### src/rtl/uart_pkg.sv
// Shared UART transmit-path definitions: byte width, serializer FSM states,
// and the counter-width helper used by word_serializer.
package uart_pkg;

    localparam int unsigned BYTE_W = 8;

    typedef enum logic {
        IDLE = 1'b0,
        SEND = 1'b1
    } ser_state_t;

    // ceil(log2(n)) with a floor of 1 so a one-byte word still has a counter bit
    function automatic int unsigned clog2_min1(input int unsigned n);
        int unsigned r;
        r = 0;
        for (int i = 0; i < 32; i++) begin
            if ((64'(1) << i) < 64'(n)) r = 32'(i + 1);
        end
        return (r == 0) ? 1 : r;
    endfunction

endpackage

### src/rtl/word_serializer_if.sv
// Handshake bundle for word_serializer.
//   ce                    : clock enable qualifying both handshakes
//   in_valid/in_ready     : word input handshake, in_word payload
//   out_valid/out_ready   : byte output handshake, out_byte payload
//   busy                  : a word is held or still being sent
// master = word producer / byte consumer side, slave = the serializer.
interface word_serializer_if
    import uart_pkg::*;
#(
    parameter int unsigned WORD_BYTES = 2
);
    logic                           ce;
    logic                           in_valid;
    logic                           in_ready;
    logic [BYTE_W*WORD_BYTES-1:0]   in_word;
    logic                           out_valid;
    logic                           out_ready;
    logic [BYTE_W-1:0]              out_byte;
    logic                           busy;

    modport master (
        output ce, in_valid, in_word, out_ready,
        input  in_ready, out_valid, out_byte, busy
    );

    modport slave (
        input  ce, in_valid, in_word, out_ready,
        output in_ready, out_valid, out_byte, busy
    );
endinterface

### src/rtl/word_hold_reg.sv
// One-entry valid/ready holding register.
//   i_ce               : clock enable; nothing moves while low
//   i_valid/o_ready    : write side; o_ready is registered (!full)
//   o_valid/i_ready    : read side; o_valid is the full flag
//   i_data/o_data      : payload
module word_hold_reg #(
    parameter int unsigned WIDTH = 8
) (
    input  logic             clk,
    input  logic             rst,
    input  logic             i_ce,
    input  logic             i_valid,
    output logic             o_ready,
    input  logic [WIDTH-1:0] i_data,
    output logic             o_valid,
    input  logic             i_ready,
    output logic [WIDTH-1:0] o_data
);
    logic             r_full;
    logic [WIDTH-1:0] r_data;

    // A full entry must drain before it can refill, keeping o_ready registered
    always_ff @(posedge clk or posedge rst) begin
        if (rst) begin
            r_full <= 1'b0;
            r_data <= '0;
        end else if (i_ce) begin
            if (r_full) begin
                if (i_ready) r_full <= 1'b0;
            end else if (i_valid) begin
                r_full <= 1'b1;
                r_data <= i_data;
            end
        end
    end

    assign o_ready = ~r_full;
    assign o_valid = r_full;
    assign o_data  = r_data;
endmodule

### src/rtl/word_serializer.sv
// Word-to-byte serializer for the UART transmit path.
//   clk, rst : clock and asynchronous active-high reset
//   bus      : word_serializer_if slave (ce, word in, byte out, busy)
// Parameters: WORD_BYTES (1..8) bytes per word, MSB_FIRST byte order.
// Build option WORD_SERIALIZER_SKID_EN adds a one-word holding register so
// in_ready is registered instead of combinational from out_ready.
module word_serializer
    import uart_pkg::*;
#(
    parameter int unsigned WORD_BYTES = 2,
    parameter bit          MSB_FIRST  = 1'b0
) (
    input  logic                    clk,
    input  logic                    rst,
    word_serializer_if.slave        bus
);
    localparam int unsigned WORD_W = BYTE_W * WORD_BYTES;
    localparam int unsigned CNT_W  = clog2_min1(WORD_BYTES);

    ser_state_t         r_state, w_state_nxt;
    logic [WORD_W-1:0]  r_shift, w_shift_nxt;
    logic [CNT_W-1:0]   r_cnt, w_cnt_nxt;

    logic               w_last;
    logic               w_out_hs;
    logic               w_load;
    logic [WORD_W-1:0]  w_src_word;
    logic [WORD_W-1:0]  w_shifted;

    assign w_last    = (r_cnt == CNT_W'(WORD_BYTES - 1));
    assign w_out_hs  = bus.out_valid & bus.out_ready & bus.ce;
    assign w_shifted = MSB_FIRST ? (r_shift << BYTE_W) : (r_shift >> BYTE_W);

`ifdef WORD_SERIALIZER_SKID_EN
    logic              w_take;
    logic              w_hold_push;
    logic              w_hold_valid;
    logic              w_hold_ready;
    logic [WORD_W-1:0] w_hold_word;

    // Serializer can take a new word this cycle
    assign w_take = bus.ce & ((r_state == IDLE) | (w_last & w_out_hs));
    // Empty hold plus a free serializer bypasses the hold so latency matches the plain build
    assign w_hold_push = bus.in_valid & ~(w_take & ~w_hold_valid);

    word_hold_reg #(
        .WIDTH (WORD_W)
    ) u_hold (
        .clk     (clk),
        .rst     (rst),
        .i_ce    (bus.ce),
        .i_valid (w_hold_push),
        .o_ready (w_hold_ready),
        .i_data  (bus.in_word),
        .o_valid (w_hold_valid),
        .i_ready (w_take),
        .o_data  (w_hold_word)
    );

    assign bus.in_ready = w_hold_ready;
    assign w_src_word   = w_hold_valid ? w_hold_word : bus.in_word;
    assign w_load       = w_take & (w_hold_valid | bus.in_valid);
    assign bus.busy     = (r_state == SEND) | w_hold_valid;
`else
    // Accept while idle, or when the last byte leaves this same cycle
    assign bus.in_ready = (r_state == IDLE) | (w_last & bus.out_ready);
    assign w_src_word   = bus.in_word;
    assign w_load       = bus.in_valid & bus.in_ready & bus.ce;
    assign bus.busy     = (r_state == SEND);
`endif

    // State and datapath registers
    always_ff @(posedge clk or posedge rst) begin
        if (rst) begin
            r_state <= IDLE;
            r_shift <= '0;
            r_cnt   <= '0;
        end else begin
            r_state <= w_state_nxt;
            r_shift <= w_shift_nxt;
            r_cnt   <= w_cnt_nxt;
        end
    end

    // Next-state: load, shift per accepted byte, reload or drain on the last byte
    always_comb begin
        w_state_nxt = r_state;
        w_shift_nxt = r_shift;
        w_cnt_nxt   = r_cnt;
        case (r_state)
            IDLE: begin
                if (w_load) begin
                    w_shift_nxt = w_src_word;
                    w_cnt_nxt   = '0;
                    w_state_nxt = SEND;
                end
            end
            SEND: begin
                if (w_out_hs) begin
                    if (w_last) begin
                        w_cnt_nxt = '0;
                        if (w_load) begin
                            w_shift_nxt = w_src_word;
                        end else begin
                            w_shift_nxt = w_shifted;
                            w_state_nxt = IDLE;
                        end
                    end else begin
                        w_shift_nxt = w_shifted;
                        w_cnt_nxt   = r_cnt + CNT_W'(1);
                    end
                end
            end
            default: w_state_nxt = IDLE;
        endcase
    end

    assign bus.out_valid = (r_state == SEND);
    assign bus.out_byte  = MSB_FIRST ? r_shift[WORD_W-1 -: BYTE_W] : r_shift[BYTE_W-1:0];
endmodule
### src/flat_wrapper.sv
// flat-port wrapper written by rule: the top's interface ports become plain ports
module word_serializer_flat import uart_pkg::*;
#(
    parameter int unsigned WORD_BYTES = 2,
    parameter bit          MSB_FIRST  = 1'b0
)
  (clk, rst, bus_ce, bus_in_valid, bus_in_word, bus_out_ready, bus_in_ready, bus_out_valid, bus_out_byte, bus_busy);
  word_serializer_if #(.WORD_BYTES(WORD_BYTES)) bus_i ();
  input  logic clk;
  input  logic rst;
  input wire logic [$bits(bus_i.ce)-1:0] bus_ce;
  input wire logic [$bits(bus_i.in_valid)-1:0] bus_in_valid;
  input wire logic [$bits(bus_i.in_word)-1:0] bus_in_word;
  input wire logic [$bits(bus_i.out_ready)-1:0] bus_out_ready;
  output wire logic [$bits(bus_i.in_ready)-1:0] bus_in_ready;
  output wire logic [$bits(bus_i.out_valid)-1:0] bus_out_valid;
  output wire logic [$bits(bus_i.out_byte)-1:0] bus_out_byte;
  output wire logic [$bits(bus_i.busy)-1:0] bus_busy;
  assign bus_i.ce = bus_ce;
  assign bus_i.in_valid = bus_in_valid;
  assign bus_i.in_word = bus_in_word;
  assign bus_i.out_ready = bus_out_ready;
  assign bus_in_ready = bus_i.in_ready;
  assign bus_out_valid = bus_i.out_valid;
  assign bus_out_byte = bus_i.out_byte;
  assign bus_busy = bus_i.busy;
  word_serializer #(.WORD_BYTES(WORD_BYTES), .MSB_FIRST(MSB_FIRST)) u_core (.clk(clk), .rst(rst), .bus(bus_i));
endmodule
### config.mk
export PLATFORM = ihp-sg13g2
export DESIGN_NAME = word_serializer_flat
export DESIGN_NICKNAME = d
export VERILOG_FILES = /design/src/rtl/uart_pkg.sv /design/src/rtl/word_serializer_if.sv /design/src/rtl/word_hold_reg.sv /design/src/rtl/word_serializer.sv /design/src/flat_wrapper.sv
export SDC_FILE = /design/constraint.sdc
export NUM_CORES = 1
export LEC_CHECK = 0
export ABC_AREA = 0
export BUFFER_PORTS_ARGS = -buffer_cell sg13g2_buf_2
export CELL_PAD_IN_SITES_DETAIL_PLACEMENT = 2
export CELL_PAD_IN_SITES_GLOBAL_PLACEMENT = 2
export CORE_MARGIN = 22
export CORE_UTILIZATION = 30
export CTS_CLUSTER_DIAMETER = 100
export DETAILED_ROUTE_END_ITERATION = 6
export PLACE_DENSITY = 0.86
export SYNTH_ARGS = -nofsm -noshare
export SYNTH_HDL_FRONTEND = slang
export SYNTH_SLANG_ARGS = --single-unit
### constraint.sdc
create_clock -name clk -period 0.9 [get_ports clk]
set_input_delay 0.225 -clock clk [delete_from_list [all_inputs] [get_ports clk]]
set_output_delay 0.225 -clock clk [all_outputs]
set_load 0.01 [all_outputs]
==> metrics, run 1 <==
Leak=roughly 0.24 uW; Remaining DRCs=0; Max H-tree Level=2; YS warnings=1; Worst EP required=0.96 ns; number of distinct library cells after synthesis=18; nature of the critical path endpoint=flop; result of the run=finished with violations; Via Count=965; count of pins on the block boundary=32; cell types with the highest counts after synthesis=a21oi_1 (24), dfrbpq_1 (18), buf_1 (12), inv_1 (12); failing checks=setup timing; clock-pin slew reported for the worst setup and hold paths after clock tree synthesis=0.04 ns; placeable core area=6020 sq um; weighted congestion reported at the end of routability-driven placement=~0.54; global-route wire length before repair=6870 um; global route total overflow=0; post-layout net count=183; clock root buffer=buf_4; Reg-to-Reg Start=u_core.r_cnt; placed instance area=roughly 2200 sq um; die extent in x=roughly 120 um; Setup Slack @ Placement=-0.159 ns; RSZ-0062 raised after global routing=yes; depth of the worst register-to-register path=5; R2R setup slack=-0.02 ns; max_cap viols=0; type of the worst setup path=flop to flop; die outline height=124 um; endpoint of the lowest-slack register-to-register path=u_core.r_shift[3]; Arr. time, crit path=approximately 1 ns; Gate Count Post-Synth=118; Total Routed Length=4470 um; maximum clock path buffer count=2; cell accounting for the most synthesized area=dfrbpq_1; FMAX=1.09 GHz; sequential standard cell area=around 900 sq um; worst IR drop on VDD=8.64 mV; clock tree from TritonCTS=done; maximum number of pins on one net before global-route repair=9; mean routed wirelength per cell=27.4 um; Worst Hold End=u_core.r_shift[5]; TritonCTS Sinks=18; post-route setup slack=-0.0215 ns; synth top area cells=dfrbpq_1 (46%), a21oi_1 (11%), mux2_1 (9.5%); Worst path slowest cell=dfrbpq_2; number of antenna violations at the first check in global routing=0; mean area per synthesized cell=between 15 and 20 sq um; clock latency on the worst-skew pair=0.18 ns; commonest register cell after synthesis=dfrbpq_1; count of endpoints failing hold in the final timing report=0; transition time at the pin with the least slew margin=between 0.15 and 0.2 ns; share of layout cells above drive strength 1=31.9%; Synth Cell Area=1920 sq um; footprint of the multi-input gates=roughly 780 sq um; Worst Hold Launch=bus_in_word[5]; share of the core filled with cells in the final layout=39.2%; final instance area=2360 sq um; Starting Density=a little under a third; Hold Path Class=input port to flop; fraction of the yosys area taken by sequential cells=45.9%; fill count=around 400; antenna diode instance count=0; number of buffers inserted during clock tree synthesis=5; hold-fix buffer count after cts=0; CP Max Fanout=8; vias per cell=5.92; number of tap cells inserted=0; endpoints failing setup=1; Worst Setup Start Kind=flop; final cycle utilization of the critical path=102%; pins over their fanout limit=0; Max Slew Vio Count=0; area added between synthesis and finish=23.1%; nets in the synthesized netlist=139; Detailed Routing Iterations Pass 1=4; Worst Skew=0.00206 ns; crit-path max cell delay=0.21 ns; worst slew margin relative to its limit=~90%; Total Die Area=roughly 15000 sq um; share of the synthesized area in the top cell type=45.9%; critical-path cell list=nand4_1, buf_2, buf_8, a221oi_1, a21oi_1; cell depth of the worst min-delay path=3; dominant cell by count in the synthesized netlist=a21oi_1; Core Rows=20; Final ANT Viol Nets=0; gr usage total=4.01%; final critical path time including I/O delays and setup=0.921 ns; Seq cells post-synth=18; number of global-route vias before repair=1058; detailed router's first-iteration violation count=48; pwr dens=1160 nW/um^2; Port Buffer Count=31
## worst max-delay path: cells and delay by family (launching register included)
family,cells,cell delay [ns]
compound gates,2,0.27
buf+inv,2,0.21
flops,1,0.21
simple gates,1,0.11
## what timing repair did
item	CTS	global route
setup buffers	0	3
gates resized for setup	1	8
setup endpoints to repair	12	17
pin swaps	4	3
## cells in the final DEF, fill, tap and decap left out, drive strengths merged
| cell | Yosys | layout |
|---|---|---|
| a22oi | 1 | 1 |
| dfrbpq | 18 | 18 |
| a21oi | 24 | 24 |
| nand2 | 3 | 3 |
| mux2 | 10 | 10 |
| nand3 | 1 | 1 |
| inv | 12 | 14 |
| and4 | 1 | 1 |
| o21ai | 10 | 10 |
| and2 | 9 | 9 |
| buf | 18 | 61 |
| nand2b | 1 | 1 |
| a21o | 1 | 1 |
| a221oi | 8 | 8 |
| nand4 | 1 | 1 |
## power by group
part           internal [uW]  switching, uW
combinational            408            369
clock                    223            194
sequential              1440           98.8
total                   2070            662
## layout make-up
| cell class | instances | area share (%) |
|---|---|---|
| clock inverters | 2 | 0.461 |
| clock buffers | 6 | 3.38 |
| flip-flops and latches | 18 | 37.5 |
| inverters | 12 | 2.84 |
| multi-input cells | 70 | 33.1 |
| repair buffers | 55 | 22.7 |
## sequential cells by signal, summed over array words and instances, names as in the netlist
signal,count
u_core.bus.busy,1
u_core.r_cnt,1
u_core.r_shift,16
## through the flow
step | hold slack (ns) | instances | TNS, ns | total power, uW
global placement | 0.272 | 152 | -0.923 | 2240
floorplan | 0.259 | 118 | 0 | 2010
detailed placement | 0.275 | 152 | -2.10 | 2280
CTS | 0.218 | 160 | -0.114 | 2710
global route | 0.216 | 163 | -0.532 | 2880
finish | 0.217 | 163 | -0.0215 | 2730
## cells by family (layout without fill, tap and decap cells)
logic type,after synthesis,after routing,share of synthesized area (%)
muxes,10,10,9.45
and+or+nand+nor,16,16,7.66
DFF,18,18,45.9
AOI/OAI and AO/OA,44,44,23.3
buffers and inverters,30,75,13.6
## how the worst max path moves through the flow
| stage | from | endpoint | slack, ns | cells after the start |
|---|---|---|---|---|
| after floorplan | u_core.bus.busy | u_core.r_shift[10] | 0.01 | 5 |
| after global placement | bus_in_valid | u_core.r_shift[5] | -0.09 | 5 |
| after detailed placement | bus_in_valid | u_core.r_shift[3] | -0.16 | 5 |
| after CTS | u_core.r_cnt | u_core.r_shift[3] | -0.04 | 4 |
| after global routing | u_core.r_cnt | u_core.r_shift[3] | -0.06 | 5 |
| final | u_core.r_cnt | u_core.r_shift[3] | -0.02 | 5 |
## metal layers
layer	up-vias	share of wire [%]	GRT usage [%]	wire length [um]
Metal4	0	0.40	0	18
Metal3	8	50	7.30	2250
Metal5	-	0	0	0
Metal1	506	-	-	-
Metal2	451	49	8.88	2200
Power figures use the tool's default switching activity.
==> inputs of run 2 (changes only) <==
- CORE_MARGIN: 22 -> default
==> run 2 against run 1 <==
The run still ends with setup timing unresolved. Clock-buffer cell count unchanged. Sequential power about the same. Clock power increased by 4%. Routed wire length increased by 15%. Die area decreased by 14%. Cell area increased by 6.6%. Sequential share of layout area decreased by 2.3 points. Clock skew about the same. Power increased by 6.7%. Largest cell class unchanged.
==> metrics, run 2 (same netlist as run 1, synthesis figures left out) <==
Via Count=between 1k and 1.5k; Final ANT Viol Nets=0; pins over their fanout limit=0; post-layout net count=191; vias per cell=6.01; share of layout cells above drive strength 1=32.2%; max_cap viols=0; number of buffers inserted during clock tree synthesis=5; clock root buffer=buf_4; clock latency on the worst-skew pair=0.19 ns; type of the worst setup path=flop to flop; internal power of the cells=2180 uW; FMAX=1.01 GHz; leading cell types in the layout, fill and taps excluded=buf_2 (37), a21oi_1 (24), buf_1 (19); Max Slew Vio Count=0; Net Sw Frac=roughly a quarter; Setup Slack @ Placement=-0.149 ns; CP Max Fanout=7; Total Routed Length=5130 um; crit-path max cell delay=0.20 ns; Worst Skew=0.00247 ns; HPWL after detailed placement=roughly 3600 um; number of antenna violations at the first check in global routing=0; Max H-tree Level=2; Core Rows=20; pwr dens=1160 nW/um^2; RSZ-0062 raised after global routing=yes; Remaining DRCs=0; number of global-route vias before repair=1107; post-route setup slack=-0.0921 ns; final critical path time including I/O delays and setup=approximately 0.99 ns; antenna diode instance count=0; Metal4 Wirelength=91 um; register bank with the most flops=u_core.r_shift; Worst path slowest cell=dfrbpq_2; max FFs per register=16; Worst Setup Start Kind=flop; Arr. time, crit path=1.06 ns; commonest non-fill, non-tap cell in the layout=buf_2; final cycle utilization of the critical path=110%; Port Buffer Count=31; Crit path max-delay family=compound AO/OA/AOI/OAI gates; Worst EP required=0.97 ns; clock-pin slew reported for the worst setup and hold paths after clock tree synthesis=0.04 ns; Detailed Routing Iterations Pass 1=4; Metal3 WL=between 2000 and 2500 um; worst IR drop on VDD=5.93 mV; endpoints failing setup=16; count of pins on the block boundary=32; global route total overflow=0; count of endpoints failing hold in the final timing report=0; maximum number of pins on one net before global-route repair=9; clock tree from TritonCTS=done; maximum clock path buffer count=2; Total Die Area=13200 sq um; worst slew margin relative to its limit=90.9%; global-route wire length before repair=7570 um; detailed router's first-iteration violation count=33; Starting Density=31.9%; mean routed wirelength per cell=30.0 um; critical-path cell list=nand4_1, buf_4, buf_1, a221oi_1, a21oi_1; hold-fix buffer count after cts=0; Hold Path Class=input port to flop; result of the run=finished with violations; switching power of the nets=738 uW; nature of the critical path endpoint=flop; Metal2 routed wirelength after detailed routing=2820 um; failing checks=setup timing; number of tap cells inserted=0; gr usage total=5.53%; transition time at the pin with the least slew margin=0.228 ns; Leak=0.229 uW; weighted congestion reported at the end of routability-driven placement=around 0.50; placeable core area=6020 sq um; TritonCTS Sinks=18; buffering stage count on the worst path with inverters included=2; share of power burned in the clock network=between 10 and 15%; area added between synthesis and finish=31.2%; R2R setup slack=-0.09 ns; Sequential Power Share=53.0%; die outline height=115 um; die extent in x=115 um; Comb pwr share=32.1%; post-layout total power=2920 uW
[run 2: changes by cell type in the layout (fill, tap and decap cells not counted), sizes merged]
cell,change
buf,+8
[run 2: final cells by class]
class	instances	area [sq um]
fillers	426	3510
flip-flops and latches	18	885
multi-input cells	70	784
repair buffers	63	680
clock buffers	6	79.8
inverters	12	78.0
clock inverters	2	10.9
[run 2: worst paths after layout]
path,startpoint,to,cells past startpoint
setup / recovery,u_core.r_cnt,u_core.r_shift[1],5
hold / removal,bus_in_word[6],u_core.r_shift[6],3
setup reg to reg,u_core.r_cnt,u_core.r_shift[1],5
hold reg to reg,u_core.r_shift[6],u_core.r_shift[6],2
max in group asynchronous,rst,u_core.r_shift[10],3
min in group asynchronous,rst,u_core.r_shift[9],2
[run 2: worst register-to-register path, stage delays in order, from the launching register on]
cell      delay, ns
dfrbpq_2       0.20
nand4_1        0.14
buf_4          0.13
buf_1          0.09
a221oi_1       0.18
a21oi_1        0.12
[run 2: stage by stage]
| step | hold WS, ns | instances | util (%) | TNS [ns] | area, sq um |
|---|---|---|---|---|---|
| after global placement | 0.271 | 151 | 36.7 | -0.655 | 2210 |
| final | 0.207 | 171 | 41.8 | -0.489 | 2520 |
| after global routing | 0.204 | 171 | 41.8 | -1.39 | 2520 |
| after floorplan | 0.259 | 118 | - | 0 | 1920 |
| after detailed placement | 0.275 | 151 | 36.7 | -1.33 | 2210 |
| after CTS | 0.198 | 166 | 40.1 | -0.171 | 2410 |
[run 2: power groups by stage]
stage	combinational (uW)	sequential [uW]	clock, uW
after CTS	831	1550	439
after detailed placement	733	1560	0
after floorplan	489	1520	0
final	935	1550	435
after global placement	696	1550	0
after global routing	1020	1570	493
[run 2: layer usage]
layer	GRT usage [%]	share of wire [%]	vias to the layer above
Metal1	-	-	524
Metal2	14.5	55	486
Metal3	8.32	43	18
Metal4	0	1.8	0
Metal5	0	0	-
[run 2: timing repair]
item | in CTS | in global routing
pin swaps | 4 | 11
setup endpoints to repair | 11 | 19
gates resized for setup | 9 | 6
setup buffers | 8 | 5
cloned | 0 | 0
